The PDK used here is IHP SG13G2 with a modified .lib file: the timing, capacitance and power values were changed, while the .lef, .gds and wire RC files are unchanged. All results below are for the modified .lib, and differ from what the original PDK gives.

<file path="src/rtl/pipe_ctrl_pkg.sv">
// rtl/pipe_ctrl_pkg.sv - shared state, control bundle and control presets for pipe_hazard_ctrl
package pipe_ctrl_pkg;

    typedef enum logic [1:0] {
        RUN      = 2'd0,
        MEM_WAIT = 2'd1,
        ERR      = 2'd2
    } hz_state_e;

    typedef struct packed {
        logic pc_en;
        logic pc_sel;
        logic if_id_en;
        logic if_id_flush;
        logic id_ex_en;
        logic id_ex_flush;
        logic ex_mem_en;
        logic mem_wb_flush;
        logic mem_err;
    } pipe_ctrl_t;

    localparam pipe_ctrl_t PIPE_CTRL_DEFAULT = '{
        pc_en: 1'b1, pc_sel: 1'b0, if_id_en: 1'b1, if_id_flush: 1'b0,
        id_ex_en: 1'b1, id_ex_flush: 1'b0, ex_mem_en: 1'b1,
        mem_wb_flush: 1'b0, mem_err: 1'b0
    };

    // Whole pipe frozen, bubble pushed into WB while data memory is busy.
    localparam pipe_ctrl_t PIPE_CTRL_HOLD = '{
        pc_en: 1'b0, pc_sel: 1'b0, if_id_en: 1'b0, if_id_flush: 1'b0,
        id_ex_en: 1'b0, id_ex_flush: 1'b0, ex_mem_en: 1'b0,
        mem_wb_flush: 1'b1, mem_err: 1'b0
    };

    localparam pipe_ctrl_t PIPE_CTRL_ERR = '{
        pc_en: 1'b0, pc_sel: 1'b0, if_id_en: 1'b0, if_id_flush: 1'b0,
        id_ex_en: 1'b0, id_ex_flush: 1'b0, ex_mem_en: 1'b0,
        mem_wb_flush: 1'b1, mem_err: 1'b1
    };

    // Normal-flow controls once no memory stall applies; branch beats load-use.
    function automatic pipe_ctrl_t run_ctrl(input logic br_taken, input logic lu);
        pipe_ctrl_t c;
        c = PIPE_CTRL_DEFAULT;
        if (br_taken) begin
            c.pc_sel      = 1'b1;
            c.if_id_flush = 1'b1;
            c.id_ex_flush = 1'b1;
        end else if (lu) begin
            c.pc_en       = 1'b0;
            c.if_id_en    = 1'b0;
            c.id_ex_flush = 1'b1;
        end
        return c;
    endfunction

endpackage

</file>
<file path="src/rtl/hazard_lu_detect.sv">
// rtl/hazard_lu_detect.sv - combinational load-use comparator between EX load and ID sources
module hazard_lu_detect (
    input  logic [4:0] rs1_addr,
    input  logic [4:0] rs2_addr,
    input  logic [4:0] rd_addr,
    input  logic       is_load,
    output logic       lu
);

    // x0 is never a real dependency.
    assign lu = is_load && (rd_addr != 5'd0) &&
                ((rd_addr == rs1_addr) || (rd_addr == rs2_addr));

endmodule

</file>
<file path="src/rtl/pipe_hazard_ctrl.sv">
// rtl/pipe_hazard_ctrl.sv - pipeline stall/flush controller; PIPE_HAZARD_PERF_EN adds perf counters
module pipe_hazard_ctrl
    import pipe_ctrl_pkg::*;
#(
    parameter int MEM_TIMEOUT = 255,
    parameter int WAIT_W      = 8
) (
    input  logic        i_clk,
    input  logic        i_reset_n,
    input  logic [4:0]  ID_i_rs1_addr,
    input  logic [4:0]  ID_i_rs2_addr,
    input  logic [4:0]  EX_i_rd_addr,
    input  logic        EX_i_is_load,
    input  logic        EX_i_br_taken,
    input  logic        MEM_i_req,
    input  logic        MEM_i_ack,
    output logic        o_pc_en,
    output logic        o_pc_sel,
    output logic        o_if_id_en,
    output logic        o_if_id_flush,
    output logic        o_id_ex_en,
    output logic        o_id_ex_flush,
    output logic        o_ex_mem_en,
    output logic        o_mem_wb_flush,
    output logic        o_mem_err,
    output logic [31:0] o_stall_cnt,
    output logic [31:0] o_flush_cnt
);

    hz_state_e   state;
    logic [WAIT_W-1:0] wait_cnt;
    logic        lu;
    logic        ms;
    pipe_ctrl_t  ctrl;

    hazard_lu_detect u_lu (
        .rs1_addr (ID_i_rs1_addr),
        .rs2_addr (ID_i_rs2_addr),
        .rd_addr  (EX_i_rd_addr),
        .is_load  (EX_i_is_load),
        .lu       (lu)
    );

    assign ms = MEM_i_req && !MEM_i_ack;

    always_comb begin
        ctrl = PIPE_CTRL_DEFAULT;
        if (i_reset_n) begin
            case (state)
                RUN:      ctrl = ms ? PIPE_CTRL_HOLD : run_ctrl(EX_i_br_taken, lu);
                MEM_WAIT: ctrl = MEM_i_ack ? run_ctrl(EX_i_br_taken, lu) : PIPE_CTRL_HOLD;
                ERR:      ctrl = PIPE_CTRL_ERR;
                default:  ctrl = PIPE_CTRL_DEFAULT;
            endcase
        end
    end

    always_ff @(posedge i_clk) begin
        if (!i_reset_n) begin
            state    <= RUN;
            wait_cnt <= '0;
        end else begin
            case (state)
                RUN: begin
                    if (ms) begin
                        state    <= MEM_WAIT;
                        wait_cnt <= WAIT_W'(1);
                    end
                end
                MEM_WAIT: begin
                    if (MEM_i_ack) begin
                        state    <= RUN;
                        wait_cnt <= '0;
                    end else if (wait_cnt == WAIT_W'(MEM_TIMEOUT)) begin
                        state    <= ERR;
                    end else begin
                        wait_cnt <= wait_cnt + WAIT_W'(1);
                    end
                end
                ERR:     state <= ERR;
                default: state <= RUN;
            endcase
        end
    end

    assign o_pc_en        = ctrl.pc_en;
    assign o_pc_sel       = ctrl.pc_sel;
    assign o_if_id_en     = ctrl.if_id_en;
    assign o_if_id_flush  = ctrl.if_id_flush;
    assign o_id_ex_en     = ctrl.id_ex_en;
    assign o_id_ex_flush  = ctrl.id_ex_flush;
    assign o_ex_mem_en    = ctrl.ex_mem_en;
    assign o_mem_wb_flush = ctrl.mem_wb_flush;
    assign o_mem_err      = ctrl.mem_err;

`ifdef PIPE_HAZARD_PERF_EN
    logic [31:0] stall_cnt;
    logic [31:0] flush_cnt;

    always_ff @(posedge i_clk) begin
        if (!i_reset_n) begin
            stall_cnt <= '0;
            flush_cnt <= '0;
        end else begin
            if (!ctrl.pc_en)
                stall_cnt <= stall_cnt + 32'd1;
            if (ctrl.if_id_flush)
                flush_cnt <= flush_cnt + 32'd1;
        end
    end

    assign o_stall_cnt = stall_cnt;
    assign o_flush_cnt = flush_cnt;
`else
    assign o_stall_cnt = '0;
    assign o_flush_cnt = '0;
`endif

endmodule

</file>
<file path="config.mk">
export PLATFORM = ihp-sg13g2
export DESIGN_NAME = pipe_hazard_ctrl
export DESIGN_NICKNAME = d
export VERILOG_FILES = /design/src/rtl/pipe_ctrl_pkg.sv /design/src/rtl/hazard_lu_detect.sv /design/src/rtl/pipe_hazard_ctrl.sv
export SDC_FILE = /design/constraint.sdc
export NUM_CORES = 1
export LEC_CHECK = 0
export BUFFER_PORTS_ARGS = -buffer_cell sg13g2_buf_2
export CORE_MARGIN = 18
export CORE_UTILIZATION = 42
export CTS_CLUSTER_DIAMETER = 100
export DETAILED_ROUTE_END_ITERATION = 8
export LIB_FILES = /design/modified/sg13g2_stdcell_typ_1p20V_25C.lib
export PLACE_DENSITY_LB_ADDON = 0.05
export SYNTH_ARGS = -nofsm -noshare
export SYNTH_HDL_FRONTEND = slang
export SYNTH_SLANG_ARGS = --single-unit
</file>
<file path="constraint.sdc">
create_clock -name i_clk -period 1.1 [get_ports i_clk]
set_clock_uncertainty 0.1 [all_clocks]
set_input_delay 0.22 -clock i_clk [delete_from_list [all_inputs] [get_ports i_clk]]
set_output_delay 0.22 -clock i_clk [all_outputs]
set_load 0.05 [all_outputs]
</file>
<file path="ihp-sg13g2_excerpts/config.mk">
# Some lines of ihp-sg13g2/config.mk
# A value set with ?= is a default, which the design's own settings replace.
export DONT_USE_CELLS += \
sg13g2_lgcp_1 \
sg13g2_sighold \
sg13g2_slgcp_1 \
sg13g2_dfrbp_2
export CORE_MARGIN ?= 17.5
export PLACE_DENSITY ?= 0.65
export MIN_ROUTING_LAYER    ?= Metal2
export MAX_ROUTING_LAYER    ?= Metal5
</file>
<file path="ihp-sg13g2_excerpts/tech.lef">
# Some lines of ihp-sg13g2/lef/sg13g2_tech.lef
LAYER Metal2
  TYPE ROUTING ;
  DIRECTION VERTICAL ;
  PITCH 0.48 ;
  WIDTH 0.20 ;
END Metal2
LAYER Metal3
  TYPE ROUTING ;
  DIRECTION HORIZONTAL ;
  PITCH 0.42 ;
  WIDTH 0.20 ;
END Metal3
LAYER Metal4
  TYPE ROUTING ;
  DIRECTION VERTICAL ;
  PITCH 0.48 ;
  WIDTH 0.20 ;
END Metal4
LAYER Metal5
  TYPE ROUTING ;
  DIRECTION HORIZONTAL ;
  PITCH 0.42 ;
  WIDTH 0.20 ;
END Metal5
# Some lines of ihp-sg13g2/lef/sg13g2_stdcell.lef
SITE CoreSite
  CLASS CORE ;
  SIZE 0.48 BY 3.78 ;
END CoreSite
</file>
<file path="ihp-sg13g2_excerpts/setRC.tcl">
# Some lines of ihp-sg13g2/setRC.tcl
# kohm/um and pF/um, for estimates until the routed wires are extracted.
set_layer_rc -layer Metal2 -resistance 2.53519E-03 -capacitance 1.69121E-04
set_layer_rc -layer Metal3 -resistance 1.54329E-03 -capacitance 1.82832E-04
set_layer_rc -layer Metal4 -resistance 6.31424E-04 -capacitance 1.66454E-04
set_layer_rc -layer Metal5 -resistance 6.84051E-04 -capacitance 8.57431E-05
set_wire_rc -signal -resistance 2.07259E-03 -capacitance 1.73072E-04
set_wire_rc -clock -resistance 2.48603E-03 -capacitance 1.44812E-04
</file>
<file path="ihp-sg13g2_excerpts/modified/cells.lib">
/* Modified .lib (not the original IHP SG13G2 values) */
/* Excerpt of the modified library that the flow read. Cells: for some kinds of gate, the type with
   the most total area after synthesis of the first run. Some cells of the worst setup path after
   layout of the first run are included. Some of that path's arcs have their delay table, with only
   the index points near the path's slews and loads. Where several tables fit an arc's edges, the
   slowest sets its delay; tables that set no delay on this path are left out. The other tables are
   samples, cut to their first index points. Other cells, attributes and tables are omitted. */
/* /design/modified/sg13g2_stdcell_typ_1p20V_25C.lib (modified) */
library (sg13g2_stdcell_typ_1p20V_25C) {
  delay_model : table_lookup;
  capacitive_load_unit (1,pf);
  leakage_power_unit : "1pW";
  time_unit : "1ns";
  voltage_unit : "1V";
  nom_voltage : 1.2;
  power_lut_template (POWER_7x7ds1) {
    variable_1 : input_transition_time;
    variable_2 : total_output_net_capacitance;
  }
  lu_table_template (TIMING_DELAY_7x7ds1) {
    variable_1 : input_net_transition;
    variable_2 : total_output_net_capacitance;
  }
  power_lut_template (passive_POWER_7x1ds1) {
    variable_1 : input_transition_time;
  }
  cell (sg13g2_a21o_2) {
    area : 14.5152;
    pin (X) {
      direction : "output";
      function : "((A1*A2)+B1)";
      max_capacitance : 0.6;
      timing () {
        related_pin : "A1";
        timing_sense : positive_unate;
        timing_type : combinational;
        when : "!B1";
        cell_rise (TIMING_DELAY_7x7ds1) {
          index_1 ("0.0186, 0.0966, 0.174");
          index_2 ("0.001, 0.0468");
          values ( \
            "0.0656435, 0.124444", \
            "0.0942484, 0.153496", \
            "0.114973, 0.175311" \
          );
        }
      }
    }
    pin (A1) {
      direction : "input";
      capacitance : 0.00344949;
    }
    pin (A2) {
      direction : "input";
      capacitance : 0.00344193;
    }
    pin (B1) {
      direction : "input";
      capacitance : 0.00327075;
    }
  }
  cell (sg13g2_a21oi_1) {
    area : 9.072;
    cell_leakage_power : 131.649;
    pin (Y) {
      direction : "output";
      function : "!((A1*A2)+B1)";
      max_capacitance : 0.3;
    }
    pin (A1) {
      direction : "input";
      capacitance : 0.00358656;
    }
    pin (A2) {
      direction : "input";
      capacitance : 0.00362889;
    }
    pin (B1) {
      direction : "input";
      capacitance : 0.00342517;
    }
  }
  cell (sg13g2_a21oi_2) {
    area : 14.5152;
    pin (Y) {
      direction : "output";
      function : "!((A1*A2)+B1)";
      max_capacitance : 0.6;
      timing () {
        related_pin : "A1";
        timing_sense : negative_unate;
        timing_type : combinational;
        cell_rise (TIMING_DELAY_7x7ds1) {
          index_1 ("0.0186, 0.0966");
          index_2 ("0.001, 0.0468");
          values ( \
            "0.0324438, 0.135675", \
            "0.0511464, 0.160279" \
          );
        }
      }
    }
    pin (A1) {
      direction : "input";
      capacitance : 0.00691752;
    }
    pin (A2) {
      direction : "input";
      capacitance : 0.00723553;
    }
    pin (B1) {
      direction : "input";
      capacitance : 0.00671173;
    }
  }
  cell (sg13g2_and2_1) {
    area : 9.072;
    cell_leakage_power : 180.269;
    pin (X) {
      direction : "output";
      function : "(A*B)";
      max_capacitance : 0.3;
      timing () {
        related_pin : "A";
        timing_sense : positive_unate;
        timing_type : combinational;
        cell_rise (TIMING_DELAY_7x7ds1) {
          index_1 ("0.0186, 0.0966");
          index_2 ("0.001, 0.0234, 0.039");
          values ( \
            "0.0377896, 0.0769967, 0.101907", \
            "0.0561377, 0.0958996, 0.120767" \
          );
        }
      }
    }
    pin (A) {
      direction : "input";
      capacitance : 0.00282224;
    }
    pin (B) {
      direction : "input";
      capacitance : 0.00281509;
    }
  }
  cell (sg13g2_buf_1) {
    area : 7.2576;
    cell_leakage_power : 135.69;
    pin (X) {
      direction : "output";
      function : "A";
      max_capacitance : 0.3;
      internal_power () {
        related_pin : "A";
        rise_power (POWER_7x7ds1) {
          index_1 ("0.0186, 0.0966, 0.174");
          index_2 ("0.001, 0.0234, 0.039");
          values ( \
            "0.00782876, 0.00839046, 0.00837603", \
            "0.00745698, 0.00791738, 0.0080226", \
            "0.00750902, 0.00784677, 0.00785858" \
          );
        }
      }
    }
    pin (A) {
      direction : "input";
      capacitance : 0.00323665;
    }
  }
  cell (sg13g2_buf_2) {
    area : 9.072;
    pin (X) {
      direction : "output";
      function : "A";
      max_capacitance : 0.6;
      timing () {
        related_pin : "A";
        timing_sense : positive_unate;
        timing_type : combinational;
        cell_fall (TIMING_DELAY_7x7ds1) {
          index_1 ("0.0186, 0.0966");
          index_2 ("0.001, 0.0468");
          values ( \
            "0.0506696, 0.101731", \
            "0.0807828, 0.132924" \
          );
        }
      }
    }
    pin (A) {
      direction : "input";
      capacitance : 0.00374554;
    }
  }
  cell (sg13g2_buf_8) {
    area : 23.5872;
    pin (X) {
      direction : "output";
      function : "A";
      max_capacitance : 2.4;
      timing () {
        related_pin : "A";
        timing_sense : positive_unate;
        timing_type : combinational;
        cell_rise (TIMING_DELAY_7x7ds1) {
          index_1 ("0.0186, 0.0966");
          index_2 ("0.001, 0.1872, 0.312");
          values ( \
            "0.0463724, 0.10683, 0.14324", \
            "0.0777532, 0.139187, 0.175473" \
          );
        }
      }
    }
    pin (A) {
      direction : "input";
      capacitance : 0.0122491;
    }
  }
  cell (sg13g2_dfrbpq_1) {
    area : 48.9888;
    cell_leakage_power : 699.407;
    pin (Q) {
      direction : "output";
      function : "IQ";
      max_capacitance : 0.3;
      timing () {
        related_pin : "CLK";
        timing_sense : non_unate;
        timing_type : rising_edge;
        cell_rise (TIMING_DELAY_7x7ds1) {
          index_1 ("0.0186, 0.0966");
          index_2 ("0.001, 0.0234, 0.039");
          values ( \
            "0.135991, 0.192754, 0.230439", \
            "0.168678, 0.225941, 0.263727" \
          );
        }
      }
    }
    pin (CLK) {
      direction : "input";
      capacitance : 0.00290816;
      internal_power () {
        rise_power (passive_POWER_7x1ds1) {
          index_1 ("0.0186, 0.0966, 0.174");
          values ( \
            "0.0138085, 0.0133256, 0.0133586" \
          );
        }
      }
    }
    pin (D) {
      direction : "input";
      capacitance : 0.0014906;
    }
    pin (RESET_B) {
      direction : "input";
      capacitance : 0.00534099;
    }
    ff (IQ,IQN) {
      clear : "RESET_B'";
      clocked_on : "CLK";
      next_state : "D";
    }
  }
  cell (sg13g2_inv_1) {
    area : 5.4432;
    cell_leakage_power : 42.8422;
    pin (Y) {
      direction : "output";
      function : "!(A)";
      max_capacitance : 0.3;
      timing () {
        related_pin : "A";
        timing_sense : negative_unate;
        timing_type : combinational;
        cell_rise (TIMING_DELAY_7x7ds1) {
          index_1 ("0.0186, 0.0966");
          index_2 ("0.001, 0.0234");
          values ( \
            "0.0150122, 0.0619747", \
            "0.0290784, 0.0929867" \
          );
        }
      }
    }
    pin (A) {
      direction : "input";
      capacitance : 0.0028101;
    }
  }
  cell (sg13g2_nand3_1) {
    area : 9.072;
    cell_leakage_power : 107.237;
    pin (Y) {
      direction : "output";
      function : "!(A*B*C)";
      max_capacitance : 0.3;
      timing () {
        related_pin : "A";
        timing_sense : negative_unate;
        timing_type : combinational;
        cell_fall (TIMING_DELAY_7x7ds1) {
          index_1 ("0.0186, 0.0966");
          index_2 ("0.001, 0.0234");
          values ( \
            "0.0316293, 0.129775", \
            "0.0499828, 0.156298" \
          );
        }
      }
    }
    pin (A) {
      direction : "input";
      capacitance : 0.00368611;
    }
    pin (B) {
      direction : "input";
      capacitance : 0.00385215;
    }
    pin (C) {
      direction : "input";
      capacitance : 0.00381334;
    }
  }
  cell (sg13g2_nor2_1) {
    area : 7.2576;
    cell_leakage_power : 64.6803;
    pin (Y) {
      direction : "output";
      function : "!(A+B)";
      max_capacitance : 0.3;
    }
    pin (A) {
      direction : "input";
      capacitance : 0.00419614;
    }
    pin (B) {
      direction : "input";
      capacitance : 0.0040283;
    }
  }
  cell (sg13g2_nor3_1) {
    area : 9.072;
    pin (Y) {
      direction : "output";
      function : "!(A+B+C)";
      max_capacitance : 0.3;
      timing () {
        related_pin : "C";
        timing_sense : negative_unate;
        timing_type : combinational;
        cell_rise (TIMING_DELAY_7x7ds1) {
          index_1 ("0.0186, 0.0966, 0.174");
          index_2 ("0.001, 0.0234");
          values ( \
            "0.0362802, 0.168896", \
            "0.0527525, 0.188311", \
            "0.0636225, 0.208327" \
          );
        }
      }
    }
    pin (A) {
      direction : "input";
      capacitance : 0.00415515;
    }
    pin (B) {
      direction : "input";
      capacitance : 0.00417072;
    }
    pin (C) {
      direction : "input";
      capacitance : 0.00400029;
    }
  }
  cell (sg13g2_o21ai_1) {
    area : 9.072;
    cell_leakage_power : 86.1152;
    pin (Y) {
      direction : "output";
      function : "!((A1+A2)*B1)";
      max_capacitance : 0.3;
      timing () {
        related_pin : "A1";
        timing_sense : negative_unate;
        timing_type : combinational;
        cell_rise (TIMING_DELAY_7x7ds1) {
          index_1 ("0.0186, 0.0966");
          index_2 ("0.001, 0.0234, 0.039");
          values ( \
            "0.046789, 0.156539, 0.231689", \
            "0.0667438, 0.179222, 0.25457" \
          );
        }
      }
    }
    pin (A1) {
      direction : "input";
      capacitance : 0.00485503;
    }
    pin (A2) {
      direction : "input";
      capacitance : 0.00481046;
    }
    pin (B1) {
      direction : "input";
      capacitance : 0.00462187;
    }
  }
  cell (sg13g2_or4_1) {
    area : 14.5152;
    cell_leakage_power : 147.69;
    pin (X) {
      direction : "output";
      function : "(A+B+C+D)";
      max_capacitance : 0.3;
      timing () {
        related_pin : "A";
        timing_sense : positive_unate;
        timing_type : combinational;
        cell_rise (TIMING_DELAY_7x7ds1) {
          index_1 ("0.0186, 0.0966");
          index_2 ("0.001, 0.0234");
          values ( \
            "0.0452585, 0.091918", \
            "0.0741221, 0.120679" \
          );
        }
      }
    }
    pin (A) {
      direction : "input";
      capacitance : 0.00383002;
    }
    pin (B) {
      direction : "input";
      capacitance : 0.00369578;
    }
    pin (C) {
      direction : "input";
      capacitance : 0.0036473;
    }
    pin (D) {
      direction : "input";
      capacitance : 0.00352579;
    }
  }
  cell (sg13g2_tiehi) {
    area : 7.2576;
    cell_leakage_power : 64.4534;
    pin (L_HI) {
      direction : "output";
      function : "1";
    }
  }
  cell (sg13g2_xor2_1) {
    area : 14.5152;
    cell_leakage_power : 240.262;
    pin (X) {
      direction : "output";
      function : "(A^B)";
      max_capacitance : 0.3;
      timing () {
        related_pin : "A";
        timing_sense : positive_unate;
        timing_type : combinational;
        when : "!B";
        cell_fall (TIMING_DELAY_7x7ds1) {
          index_1 ("0.0186, 0.0966");
          index_2 ("0.001, 0.0234");
          values ( \
            "0.0727552, 0.123828", \
            "0.0967631, 0.148677" \
          );
        }
      }
      internal_power () {
        related_pin : "B";
        rise_power (POWER_7x7ds1) {
          index_1 ("0.0186, 0.0966");
          index_2 ("0.001, 0.0234");
          values ( \
            "0.00801527, 0.00754299", \
            "0.00722923, 0.00716661" \
          );
        }
      }
    }
    pin (A) {
      direction : "input";
      capacitance : 0.00689432;
    }
    pin (B) {
      direction : "input";
      capacitance : 0.00616273;
    }
  }
}
</file>
The following results are with the modified .lib, not the original.
# Cells and area after synthesis of the first run, for the excerpt's cell types
# cell n total_area_um2
set synth_cells_by_type {}
lappend synth_cells_by_type {dfrbpq_1 10 489.9}
lappend synth_cells_by_type {buf_1 67 486.3}
lappend synth_cells_by_type {xor2_1 6 87.1}
lappend synth_cells_by_type {a21oi_1 8 72.6}
lappend synth_cells_by_type {o21ai_1 8 72.6}
lappend synth_cells_by_type {nor2_1 8 58.1}
lappend synth_cells_by_type {and2_1 6 54.4}
lappend synth_cells_by_type {nand3_1 5 45.4}
lappend synth_cells_by_type {inv_1 8 43.5}
lappend synth_cells_by_type {nor3_1 4 36.3}
lappend synth_cells_by_type {a21oi_2 2 29.0}
lappend synth_cells_by_type {or4_1 2 29.0}
lappend synth_cells_by_type {tiehi 1 7.3}
lappend synth_cells_by_type {{other types (14)} 31 341.1}
lappend synth_cells_by_type {{all cells} 166 1852.5}

# Slew, load and delay along the final worst setup path of the first run
# Extracted parasitics: loads include the wires, and delays are computed at the effective capacitance, not at the whole load.
dict set report layout_path_start {
  path_type {input port to output port}
  port_arrival_ns 0.2200
}
# cell arc edge_in_out wire_delay_in_ns input_slew_ns load_cap_pF cell_delay_ns out_arrival_ns
set layout_path_arcs {}
lappend layout_path_arcs {buf_2 {A to X} {fall to fall} 0.0001 0.0002 0.0222 0.0670 0.2870}
lappend layout_path_arcs {xor2_1 {A to X} {fall to fall} 0.0002 0.0375 0.0080 0.0945 0.3817}
lappend layout_path_arcs {nor3_1 {C to Y} {fall to rise} 0.0001 0.0545 0.0045 0.0650 0.4468}
lappend layout_path_arcs {nand3_1 {A to Y} {rise to fall} 0.0000 0.0647 0.0084 0.0765 0.5233}
lappend layout_path_arcs {a21oi_2 {A1 to Y} {fall to rise} 0.0001 0.0686 0.0129 0.0722 0.5955}
lappend layout_path_arcs {a21o_2 {A1 to X} {rise to rise} 0.0001 0.0603 0.0146 0.0984 0.6940}
lappend layout_path_arcs {buf_8 {A to X} {rise to rise} 0.0002 0.0352 0.0540 0.0697 0.7639}
dict set report layout_capture {
  arrival_ns 0.7651
  required_ns 0.7800
  setup_slack_ns 0.0149
}

The following results are with the modified .lib, not the original.
==> metrics.txt, run 1 <==
outcome completed; R2R depth 5; Crit Path Max Fanout 3; P&R area growth vs syn 27.4%; total inserted antenna cells 0; Initial DRC Count 51; Core Util, Final 0.559; DRT Metal2 WL 2600 µm; period utilization 0.986; clk sink count 10; initial core utilization 0.438; CP top delay family compound AO/OA/AOI/OAI gates; Synth Register Bits 10; worst min-delay path class register to register; die height between 100 and 150 µm; TritonCTS Buffers 3; routed wire length 4730 µm; Filler Cell Count roughly 250; max-fanout violation count 0; H-tree depth 1; Tap Cells 0; Layout Nets around 230; Ports between 90 and 100; Multi-input gate area slightly above 800 µm²; vias in the first global route 954; Longest Clk Path Bufs 2; DR pass1 iterations 4; I/O Buffers 29; hold_sp wait_cnt[7]$_SDFFE_PN0P_; Lkg Pwr 142 nW; die area 10500 µm²; post-route minimum period roughly 1.1 ns; Die W 102 µm; Worst-Margin Slew about 0.18 ns; setup TNS 0 ns; Yosys warnings 1; hold-critical path endpoint wait_cnt[7]$_SDFFE_PN0P_; row cnt 17; hold depth 2; crit path launch type input pin; critical path class input pin to output pin; Hold Violations, Final 0; critical path cell sequence buf_2, xor2_1, nor3_1, nand3_1, a21oi_2, a21o_2, buf_8; Max Slew Vio Count 0; synthesized area 1850 µm²; register area approximately 490 µm²; Gate Count Post-Synth between 150 and 200; DP HPWL 3990 µm; CP bufs+invs 2; Final ANT Viol Nets 0; Worst EP required 0.78 ns; Unique masters post-synth 27; initial antenna violation count 0; clock tree from TritonCTS built; CTS root buffer buf_2; average via count per standard cell about 4.3; largest net degree at the start of global routing 9; VDD IR-drop max 1.75 mV; r2r startpoint wait_cnt[0]$_SDFFE_PN0P_; wire per inst about 23 µm; Placeable Area 4230 µm²; RSZ-0062 raised after global routing yes; fmax 0.922 GHz; CP Data Arrival Time 0.77 ns; Critical R2R Capture wait_cnt[5]$_SDFFE_PN0P_; Metal3 Wirelength around 2100 µm; syn_area_per_cell 11.2 µm²; PD cells 512 nW/µm²; Final Wtd Congestion between 0.5 and 0.6; endpoints failing setup 0; Vias 890; r2r setup slk 0.21 ns; register area share after synthesis 0.264; total chip power 1.21 mW; DR WL Metal4 41 µm; CP endpoint kind output pin; CP max-delay cell a21o_2; layout cell share with drive strength beyond 1 0.212; overall global routing resource usage 0.0580; Clk pin slew, worst setup/hold paths 0.05 ns; GR Overflow Total 0; Max-cap violations 0; Remaining DRCs 0; Rel. slew slack 0.930; Skew-Pair Late Insertion Delay ~0.14 ns; first-pass GRT wire length 6520 µm; Critical Path Max Stage Delay around 0.10 ns
==> worst max path at each step <==
stage                                from             to  slack (ns)  depth (start not counted)
CTS                       EX_i_rd_addr[3]  o_id_ex_flush      0.0007                          7
floorplan                       MEM_i_req        o_pc_en       -0.02                          5
global route        state[0]$_SDFFE_PN0P_        o_pc_en       -0.02                          7
detailed placement        EX_i_rd_addr[3]  o_id_ex_flush       -0.05                          7
global placement          EX_i_rd_addr[4]  o_id_ex_flush       -0.04                          7
finish                    EX_i_rd_addr[4]  o_id_ex_flush        0.01                          7
==> Yosys cell counts <==
cell / number / area, µm²
a21o_1: 2 / 25.4
a21oi_1: 8 / 72.6
a21oi_2: 2 / 29.0
a221oi_1: 1 / 14.5
a22oi_1: 1 / 10.8
and2_1: 6 / 54.4
and4_1: 3 / 43.5
buf_1: 67 / 486
buf_4: 1 / 14.5
dfrbpq_1: 10 / 490
inv_1: 8 / 43.5
inv_2: 1 / 7.26
nand2_1: 4 / 29.0
nand2b_1: 4 / 36.3
nand2b_2: 1 / 14.5
nand3_1: 5 / 45.4
nand3b_1: 1 / 12.7
nand4_1: 2 / 21.8
nor2_1: 8 / 58.1
nor2b_1: 5 / 45.4
nor3_1: 4 / 36.3
o21ai_1: 8 / 72.6
or4_1: 2 / 29.0
tiehi: 1 / 7.26
tielo: 1 / 7.26
xnor2_1: 4 / 58.1
xor2_1: 6 / 87.1
==> layer usage <==
metal / share of wire / track usage
Metal4: 0.0087 / 0
Metal2: 0.55 / 0.141
Metal3: 0.44 / 0.0970
Metal5: 0 / 0
==> where the power goes <==
part | switching [mW] | total, mW | internal [mW]
registers | 0.00491 | 0.625 | 0.620
clock network | 0.0856 | 0.161 | 0.0749
logic | 0.315 | 0.423 | 0.108
==> cell usage in the layout (no fill, tap or decap), types with 4 or more instances in the layout <==
cell type and count:
dfrbpq_1 8, nand2b_1 4, o21ai_1 8, buf_2 24, and2_1 5, inv_1 7, xnor2_1 4, xor2_1 6
nor3_1 4, a21oi_1 6, a21oi_2 4, buf_1 5, nand3_1 5, tiehi 10, nor2_1 8, tielo 64
buf_8 9, nand2_1 4, nor2b_1 5
==> through the flow <==
step / hold slack, ns / cells / setup WS (ns) / instance area (µm²)
final: 0.165 / 208 / 0.0149 / 2360
after global routing: 0.188 / 208 / -0.0230 / 2360
after CTS: 0.165 / 206 / 0.000684 / 2230
after detailed placement: 0.152 / 203 / -0.0545 / 2180
after global placement: 0.148 / 203 / -0.0402 / 2180
after floorplan: 0.127 / 238 / -0.0179 / 2400
==> worst reg2reg max path: cells and delay by family (launching register included) <==
kind | cells | stage delay, ns
simple gates | 4 | 0.37
flops | 1 | 0.22
compound gates | 1 | 0.10
==> state kept, by name, indices dropped and copies added, names as in the netlist <==
register / cells
state: 2
wait_cnt: 8
==> kinds of logic (layout without fill, tap and decap cells) <==
logic type                count (synthesis)  in the layout  share of synthesized area
and+or+nand+nor                          45             45                      0.230
buffers and inverters                    77             47                      0.298
other                                     2             74                    0.00784
xor gates and xnor gates                 10             10                     0.0784
AOI/OAI and AO/OA                        22             22                      0.121
DFF                                      10             10                      0.264
==> repair_timing <==
item	in CTS	in global routing
setup buffers	0	2
endpoints found under the setup margin	3	3
gates cloned	0	0
pin swaps	1	11
gates resized for setup	5	11
hold buffers	0	0
==> final cells by class <==
| cell class | count | share of cell area |
|---|---|---|
| clock buffers | 3 | 0.0115 |
| inverters | 9 | 0.0223 |
| multi-input cells | 77 | 0.344 |
| flip-flops and latches | 10 | 0.209 |
| tie cells | 74 | 0.228 |
| repair buffers | 35 | 0.186 |
No activity file was read; power rests on OpenSTA's default activity.
==> inputs of run 2 (changes only) <==
- ABC_AREA: default -> 1
- CORE_UTILIZATION: 42 -> 43
The following results are with the modified .lib, not the original.
==> run 2 against run 1 <==
Compared with the run above: the flow now finishes with violations (negative setup slack); critical path depth grew 1; sequential power increased by 3%; via count up 16%; combinational power increased by 21%; final cell count rose by 16%; non-clock buffer count is 11 higher; hold slack worse by 0.028 ns; synthesized cell count increased by 13%; total power rose by 8.4%; utilization up 4.6 points; die area rose by 2.3%; cell area up 11%.
==> metrics.txt, run 2 <==
outcome finished with violations; failing checks negative setup slack; Setup crit end o_pc_en; crit path launch type input pin; RSZ-0062 raised after global routing yes; row cnt 17; cell taking the most area after synthesis dfrbpq_1; die area 10700 µm²; CP endpoint kind output pin; GR Overflow Total 0; Hold Buf Count CTS 0; CTS root buffer buf_2; Hold Violations, Final 0; first-pass GRT wire length roughly 7000 µm; H-tree depth 1; wire per inst 20.0 µm; Multi-input gate area 900 µm²; commonest cells after routing, fill and taps aside tielo, buf_2, inv_1, buf_1, nor2b_1; Final Cell Area 2610 µm²; Final Non-Filler Cells 242; max-fanout violation count 0; clock tree from TritonCTS built; Skew-Pair Late Insertion Delay 0.13 ns; largest family of logic cells by synthesized area buffers and inverters; Tap Cells 0; Longest Clk Path Bufs 2; Layout Nets around 270; Remaining DRCs 0; flip-flop count of the largest register after layout 8; commonest cells in the netlist buf_1, inv_1, nand2_1, nor2b_1; Crit. Startpoint EX_i_rd_addr[1]; DR pass1 iterations 4; fmax 0.903 GHz; Die W between 100 and 150 µm; R2R depth 7; endpoints failing setup 2; r2r startpoint wait_cnt[1]$_SDFFE_PN0P_; Crit Path Max Fanout 3; Largest regs wait_cnt x8, state x2; period utilization 1.01; VDD IR-drop max 4.81 mV; P&R area growth vs syn 32.9%; Initial DRC Count 65; xor/xnor cell area share of the yosys netlist 0.0665; Ports 94; Gate Count Post-Synth 188; synthesized area 1960 µm²; Worst EP required 0.78 ns; vias in the first global route 1006; I/O Buffers 29; setup TNS -0.0137 ns; compound-gate portion of the synthesized area 0.0600; total inserted antenna cells 0; Area after DPL 2320 µm²; Unique masters post-synth 23; Most flops, register wait_cnt; DP Worst Slack -0.0200 ns; CP Data Arrival Time 0.79 ns; register area share after synthesis 0.249; Critical R2R Capture wait_cnt[2]$_SDFFE_PN0P_; PD cells 502 nW/µm²; leading cell type in the layout, fill and taps excluded tielo; average via count per standard cell 4.26; Max Slew Vio Count 0; syn_area_per_cell 10.5 µm²; Clk pin slew, worst setup/hold paths 0.05 ns; Lkg Pwr 132 nW; overall global routing resource usage 0.0589; layout cell share with drive strength beyond 1 0.240; DP HPWL 4100 µm; largest net degree at the start of global routing 7; Placeable Area 4320 µm²; TritonCTS Buffers 3; initial antenna violation count 0; smallest setup slack after layout -0.00728 ns; top cells by area, synth dfrbpq_1, buf_1, nor2b_1, nand2_1, inv_1; critical path class input pin to output pin; Yosys warnings 1; post-synthesis simple-gate area fraction 0.308; worst min-delay path class input pin to register; total chip power 1.31 mW; Worst-Margin Slew 0.176 ns; Final ANT Viol Nets 0; initial core utilization 0.455; Vias 1032; proportion of synthesized area in mux cells 0; ys flop type dfrbpq_1; Synth Register Bits 10; Max-cap violations 0; register area 494 µm²; die height around 100 µm; top-count cell post-synth buf_1; Rel. slew slack 0.930; dpl cells 228; routed wire length 4850 µm; r2r setup slk 0.10 ns; post-synth top area share 0.249; post-route minimum period between 1 and 1.5 ns; clk sink count 10; Final Wtd Congestion 0.534; Filler Cell Count around 260
## run 2: layer usage
layer   wire, µm  share of wire  up-vias  GRT usage
Metal1         -              -      560          -
Metal2      2570           0.53      442      0.153
Metal3      2150           0.44       30     0.0906
Metal4       126          0.026        0          0
Metal5         0              0        -          0
## run 2: where the power goes
| part | internal [mW] | switching [mW] | total [mW] |
|---|---|---|---|
| clock network | 0.0747 | 0.0797 | 0.155 |
| registers | 0.634 | 0.00846 | 0.643 |
| logic | 0.145 | 0.368 | 0.513 |
| total | 0.854 | 0.456 | 1.31 |
## run 2: critical path, stage by stage
cell and delay, ns:
buf_2 0.07, buf_1 0.06, nor4_1 0.11, nand2b_1 0.06
nand2_1 0.04, a21oi_2 0.03, a21oi_2 0.11, buf_8 0.10
## run 2: metrics by stage
stage	hold WS (ns)	util
6_report	0.137	0.605
5_1_grt	0.140	0.605
4_1_cts	0.137	0.573
3_5_place_dp	0.194	0.537
3_3_place_gp	0.189	0.537
2_1_floorplan	0.173	-
## run 2: worst min path at each step
stage,start,to,depth (start not counted)
global placement,wait_cnt[3]$_SDFFE_PN0P_,wait_cnt[3]$_SDFFE_PN0P_,3
global route,MEM_i_req,state[0]$_SDFFE_PN0P_,3
finish,MEM_i_req,state[0]$_SDFFE_PN0P_,3
detailed placement,wait_cnt[3]$_SDFFE_PN0P_,wait_cnt[3]$_SDFFE_PN0P_,3
CTS,MEM_i_req,state[0]$_SDFFE_PN0P_,3
floorplan,wait_cnt[7]$_SDFFE_PN0P_,wait_cnt[7]$_SDFFE_PN0P_,2
## run 2: logic make-up (layout without fill, tap and decap cells)
group                     after synthesis  after routing
xor gates and xnor gates                9              9
AOI/OAI and AO/OA                      13             13
buffers and inverters                  87             69
and+or+nand+nor                        67             67
DFF                                    10             10
other                                   2             74
## run 2: what timing repair did
item / 4_1_cts / 5_1_grt
pin swaps: 3 / 5
resized for setup: 13 / 15
setup buffers: 8 / 5
cloned: 0 / 0
endpoints found under the setup margin: 5 / 16
## run 2: final cells by class
class / instances / share of cell area
Clock buffer: 3 / 0.0104
Timing Repair Buffer: 46 / 0.202
Multi-Input combinational cell: 89 / 0.345
Tie cell: 74 / 0.206
Inverter: 20 / 0.0486
Sequential cell: 10 / 0.189
